**src/rtl/cic_integrator_chain.sv**
```systemverilog
// Cascaded, pipelined CIC integrator section with time-multiplexed per-channel accumulators.
// A sample accepted at edge t is registered at stage 0, then integrated once per edge in stages 1..STAGES.
module cic_integrator_chain #(
  parameter int IN_WIDTH = 24,
  parameter int WIDTH    = 64,
  parameter int STAGES   = 5,
  parameter int CHANNELS = 2,
  parameter int CH_BITS  = 3
) (
  input  logic                clock,
  input  logic                reset_n,
  input  logic                clear,
  input  logic                in_strobe,
  input  logic [CH_BITS-1:0]  in_chan,
  input  logic [IN_WIDTH-1:0] in_data,
  output logic                out_strobe,
  output logic [CH_BITS-1:0]  out_chan,
  output logic [WIDTH-1:0]    out_data
);

  function automatic logic [WIDTH-1:0] sign_extend(input logic [IN_WIDTH-1:0] x);
    return WIDTH'($signed(x));
  endfunction

  logic                accept_s;
  logic                valid_r [0:STAGES];
  logic [CH_BITS-1:0]  chan_r  [0:STAGES];
  logic [WIDTH-1:0]    data_r  [0:STAGES];
  logic [WIDTH-1:0]    acc_r   [1:STAGES][0:CHANNELS-1];
  logic [WIDTH-1:0]    sum_s   [1:STAGES];

  // Accept only strobed samples addressed to an existing channel.
  always_comb begin
    accept_s = in_strobe && ({1'b0, in_chan} < (CH_BITS+1)'(CHANNELS));
  end

  // Per stage: select the tagged channel's accumulator and add the incoming value (wraps modulo 2**WIDTH).
  always_comb begin : sum_calc
    logic [WIDTH-1:0] sel;
    sel = '0;
    for (int k = 1; k <= STAGES; k++) begin
      sel = '0;
      for (int c = 0; c < CHANNELS; c++) begin
        sel = (chan_r[k-1] == CH_BITS'(c)) ? acc_r[k][c] : sel;
      end
      sum_s[k] = sel + data_r[k-1];
    end
  end

  // Pipeline registers and accumulators; clear and reset both flush everything.
  always_ff @(posedge clock or negedge reset_n) begin
    if (!reset_n) begin
      for (int k = 0; k <= STAGES; k++) begin
        valid_r[k] <= 1'b0;
        chan_r[k]  <= '0;
        data_r[k]  <= '0;
      end
      for (int k = 1; k <= STAGES; k++) begin
        for (int c = 0; c < CHANNELS; c++) begin
          acc_r[k][c] <= '0;
        end
      end
    end else if (clear) begin
      for (int k = 0; k <= STAGES; k++) begin
        valid_r[k] <= 1'b0;
        chan_r[k]  <= '0;
        data_r[k]  <= '0;
      end
      for (int k = 1; k <= STAGES; k++) begin
        for (int c = 0; c < CHANNELS; c++) begin
          acc_r[k][c] <= '0;
        end
      end
    end else begin
      valid_r[0] <= accept_s;
      if (accept_s) begin
        chan_r[0] <= in_chan;
        data_r[0] <= sign_extend(in_data);
      end
      // Data and tag only move with a valid sample so the final stage holds its output between strobes.
      for (int k = 1; k <= STAGES; k++) begin
        valid_r[k] <= valid_r[k-1];
        if (valid_r[k-1]) begin
          data_r[k] <= sum_s[k];
          chan_r[k] <= chan_r[k-1];
          for (int c = 0; c < CHANNELS; c++) begin
            if (chan_r[k-1] == CH_BITS'(c)) begin
              acc_r[k][c] <= sum_s[k];
            end
          end
        end
      end
    end
  end

  assign out_strobe = valid_r[STAGES];
  assign out_chan   = chan_r[STAGES];
  assign out_data   = data_r[STAGES];

endmodule
```
**config.mk**
```make
export PLATFORM = asap7
export DESIGN_NAME = cic_integrator_chain
export DESIGN_NICKNAME = d
export VERILOG_FILES = /design/src/rtl/cic_integrator_chain.sv
export SDC_FILE = /design/constraint.sdc
export NUM_CORES = 2
export LEC_CHECK = 0
export BUFFER_PORTS_ARGS = -buffer_cell BUFx2_ASAP7_75t_R
export CAP_MARGIN = 30
export CELL_PAD_IN_SITES_DETAIL_PLACEMENT = 1
export CELL_PAD_IN_SITES_GLOBAL_PLACEMENT = 1
export CORE_AREA = 1 1 73.6 44.8
export CORNER = BC
export DETAILED_ROUTE_END_ITERATION = 6
export DIE_AREA = 0 0 74.6 45.8
export GPL_TIMING_DRIVEN = 0
export PLACE_DENSITY_LB_ADDON = 0.1
export SYNTH_ARGS = -nofsm -noshare
export SYNTH_HDL_FRONTEND = slang
export SYNTH_SLANG_ARGS = --single-unit
```
**constraint.sdc**
```tcl
# times in ps, capacitances in fF
create_clock -name clock -period 550 [get_ports clock]
set_input_delay 27.5 -clock clock [delete_from_list [all_inputs] [get_ports clock]]
set_output_delay 27.5 -clock clock [all_outputs]
set_load 0.5 [all_outputs]
```
==> flow_summary.json <==
{
  "status": "complete, but fails checks",
  "violations": "slew limit",
  "grt_pass1_wl_um": 59000,
  "fmax_mhz": 1950,
  "routedWlPerCell_um": 4.47,
  "place_area_um2": 1170,
  "insertion_delay_ps": 93,
  "core_region_area_um2": 3150,
  "drt_wl_total_um": 44500,
  "yosysWarnings": 1,
  "cpMaxStageDelayCell": "DFFASRHQNx1",
  "relSlewSlack": -0.0299,
  "drv_slew": 12,
  "overflow": 0,
  "yosysSeqAreaShare": 0.347,
  "cp.buffers_inverters": 2,
  "p_seq_frac": 0.312,
  "track_usage": 0.149,
  "gp_congestion": 0.666,
  "switching_power_mw": 1.76,
  "layout.cells.non_filler": 9940,
  "portBuffers": 97,
  "cts_root_buf": "BUFx16f",
  "drtPass1Iterations": 6,
  "critical_path_peak_fanout": 10,
  "n_antenna_cell": 0,
  "grt_pass1_vias": 75234,
  "synth_top_area_cell": "DFFASRHQNx1",
  "io_pins": 99,
  "critical_path_class": "flop to flop",
  "pwr-share-clk": 0.510,
  "clock-sinks": 1008,
  "max-vdd-ir-drop_mv": 3.80,
  "cts_max_level": 2,
  "startpoint_type": "flop",
  "wl_m4_um": 8670,
  "synth.cell_area_um2": 1100,
  "dpl.hpwl_um": 36600,
  "vias_per_cell": 9.27,
  "die-width_um": 74.6,
  "clock_path_buffers": 3,
  "syn_area_per_cell_um2": 0.136,
  "cap_violations": 0,
  "grt_max_degree": 112,
  "ctsResizeCount": 0,
  "wl_m2_um": 19900,
  "synth_seq_cells": 1008,
  "period_share": 0.934,
  "crit_family": "compound AO/OA/AOI/OAI gates",
  "nFillCells": 18600,
  "num-nets-final": 9447,
  "swShare": 0.342,
  "internal_power_mw": 3.38,
  "combPwrFrac": 0.178,
  "crit_chain": "AND2x2 > BUFx2 > BUFx2 > NAND2x1 > FAx1 > MAJx2 > MAJx2 > AO21x1 > AOI211x1 > OAI21x1 > AO21x1 > AO21x1 > XNOR2x2 > OAI22x1",
  "hold_class": "input pin to asynchronous set/reset pin",
  "layout-drive-gt1-share": 0.344,
  "area.growth.synth_to_final_pct": 10.0,
  "worstPathRequired_ps": 618,
  "grt_setup_unrepaired": "false",
  "slowest_delay_ps": 65,
  "post-place-ws_ps": 70.4,
  "power.density_nw_per_um2": 4240,
  "end_kind": "flop",
  "dieArea_um2": 3420,
  "final_util": 0.385,
  "finalHoldViolations": 0,
  "tightestPinTransition_ps": 330,
  "crit_top_cell": "AO21x1",
  "period_minus_slack_ps": 514,
  "cts_setup_buffers": 0,
  "synthTopCellsByArea": "DFFASRHQNx1, AO21x1, XNOR2x2",
  "cts_buffers": 54,
  "hold_ws_ps": 8.04,
  "wl_m3_um": 15600,
  "finalPower_mw": 5.14,
  "num_rows": 161,
  "fin_area_um2": 1210,
  "clkTransAtPathRegs_ps": 20,
  "route.detailed.drc": 0,
  "start_util": 0.350,
  "die_h_um": 45.8,
  "fin_skew_ps": 16.1,
  "synth.distinct_cells": 50,
  "setup_tns_ps": 0,
  "vias": 92148,
  "drtIter0Drc": 2353,
  "yosysTopAreaCellShare": 0.347,
  "setup_viol": 0,
  "setup_ws_ps": 36.2,
  "dp_cells": 9688,
  "syn_inst": 8088,
  "drtAntennaViolNets": 0,
  "worstPathArrival_ps": 582,
  "power.leakage_nw": 716,
  "cts_tree": "done"
}
-- final timing paths --
| kind | startpoint | to | slack [ps] | cells after the start |
|---|---|---|---|---|
| hold / removal | reset_n | acc_r[247] | 8 | 5 |
| max in group asynchronous | reset_n | data_r[334] | 142 | 9 |
| setup / recovery | chan_r[13] | acc_r[430] | 36 | 14 |
| setup reg to reg | chan_r[13] | acc_r[430] | 36 | 14 |
| min in group clock | in_data[5] | data_r[325] | 17 | 7 |
| hold reg to reg | acc_r[356] | acc_r[356] | 38 | 1 |
-- cells in the mapped netlist, drive strengths merged --
cell type,count
INV,658
NAND3,13
OAI22,348
AOI211,14
OR4,11
AO222,2
AOI221,8
TIEHI,1
OR5,7
DFFASRHQN,1008
NOR2,363
AOI21,48
AND3,496
AO32,66
AND5,1
AO211,88
AO21,1023
AO221,116
OR2,133
NOR3,44
AO31,76
NAND2,460
OR3,144
AND2,858
OA22,8
XOR2,132
OA211,367
AND4,211
MAJ,128
AOI22,7
XNOR2,483
BUF,467
OA31,2
OA21,147
AO22,36
FA,5
OAI21,109
-- worst min-delay path: cells and delay by family --
family	cells	cell delay, ps
buf+inv	5	95
-- power groups by stage --
stage	registers, mW	logic (mW)	clock network (mW)
floorplan	1.64	0.637	0
global placement	1.66	0.859	0
detailed placement	1.65	0.873	0
CTS	1.61	0.897	2.64
global route	1.60	0.944	2.73
finish	1.61	0.913	2.62
-- area by class of cell --
cell class / count / area [um2] / area share
multi-input combinational: 5954 / 655 / 0.540
sequential: 1008 / 382 / 0.315
tie: 1008 / 44.1 / 0.0363
buffer: 467 / 36.0 / 0.0296
inverter: 658 / 28.9 / 0.0238
clock buffer: 75 / 26.8 / 0.0221
timing repair buffer: 260 / 22.1 / 0.0183
tap: 485 / 14.1 / 0.0117
clock inverter: 25 / 3.60 / 0.00297
-- cells in the final DEF, fill, tap and decap left out, types with 48 or more instances in the layout --
| master | instances |
|---|---|
| BUFx24 | 51 |
| AO31x2 | 76 |
| OAI21x1 | 109 |
| AO32x1 | 66 |
| TIEHIx1 | 1008 |
| OR3x1 | 144 |
| BUFx2 | 672 |
| MAJx2 | 128 |
| OA211x2 | 367 |
| DFFASRHQNx1 | 1008 |
| AND4x1 | 210 |
| OR2x2 | 133 |
| AND2x2 | 854 |
| NOR2x1 | 363 |
| XNOR2x2 | 473 |
| AO21x1 | 1019 |
| OAI22x1 | 348 |
| AND3x1 | 496 |
| OA21x2 | 147 |
| AOI21x1 | 48 |
| XOR2x2 | 132 |
| AO221x1 | 113 |
| AO211x2 | 88 |
| NAND2x1 | 459 |
| INVx1 | 655 |
-- metal layers --
metal	share of wire	GRT usage	vias up
M7	0	0	-
M6	0.00083	0.000819	2
M5	0.0063	0.00759	22
M4	0.19	0.117	309
M3	0.35	0.213	7458
M2	0.45	0.414	54474
M1	-	-	29883
-- cells by family after synthesis --
family,count (synthesis),synth area share
flops,1008,0.347
xor+xnor,615,0.0896
buf+inv,1125,0.0588
other cells,1,0.0000397
fa+ha+maj,133,0.0162
simple gates,2741,0.225
compound gates,2465,0.264
-- sequential cells by signal, indices dropped and copies added (netlist names) --
name / count
acc_r: 640
data_r: 280
out_data: 64
chan_r: 15
valid_r: 5
out_chan: 3
out_strobe: 1
-- what timing repair did --
action	CTS	global route
endpoints found under the setup margin	0	0
hold buffers	150	1
hold endpoints to repair	234	23
Note: power is estimated with default switching activity, not from simulation.
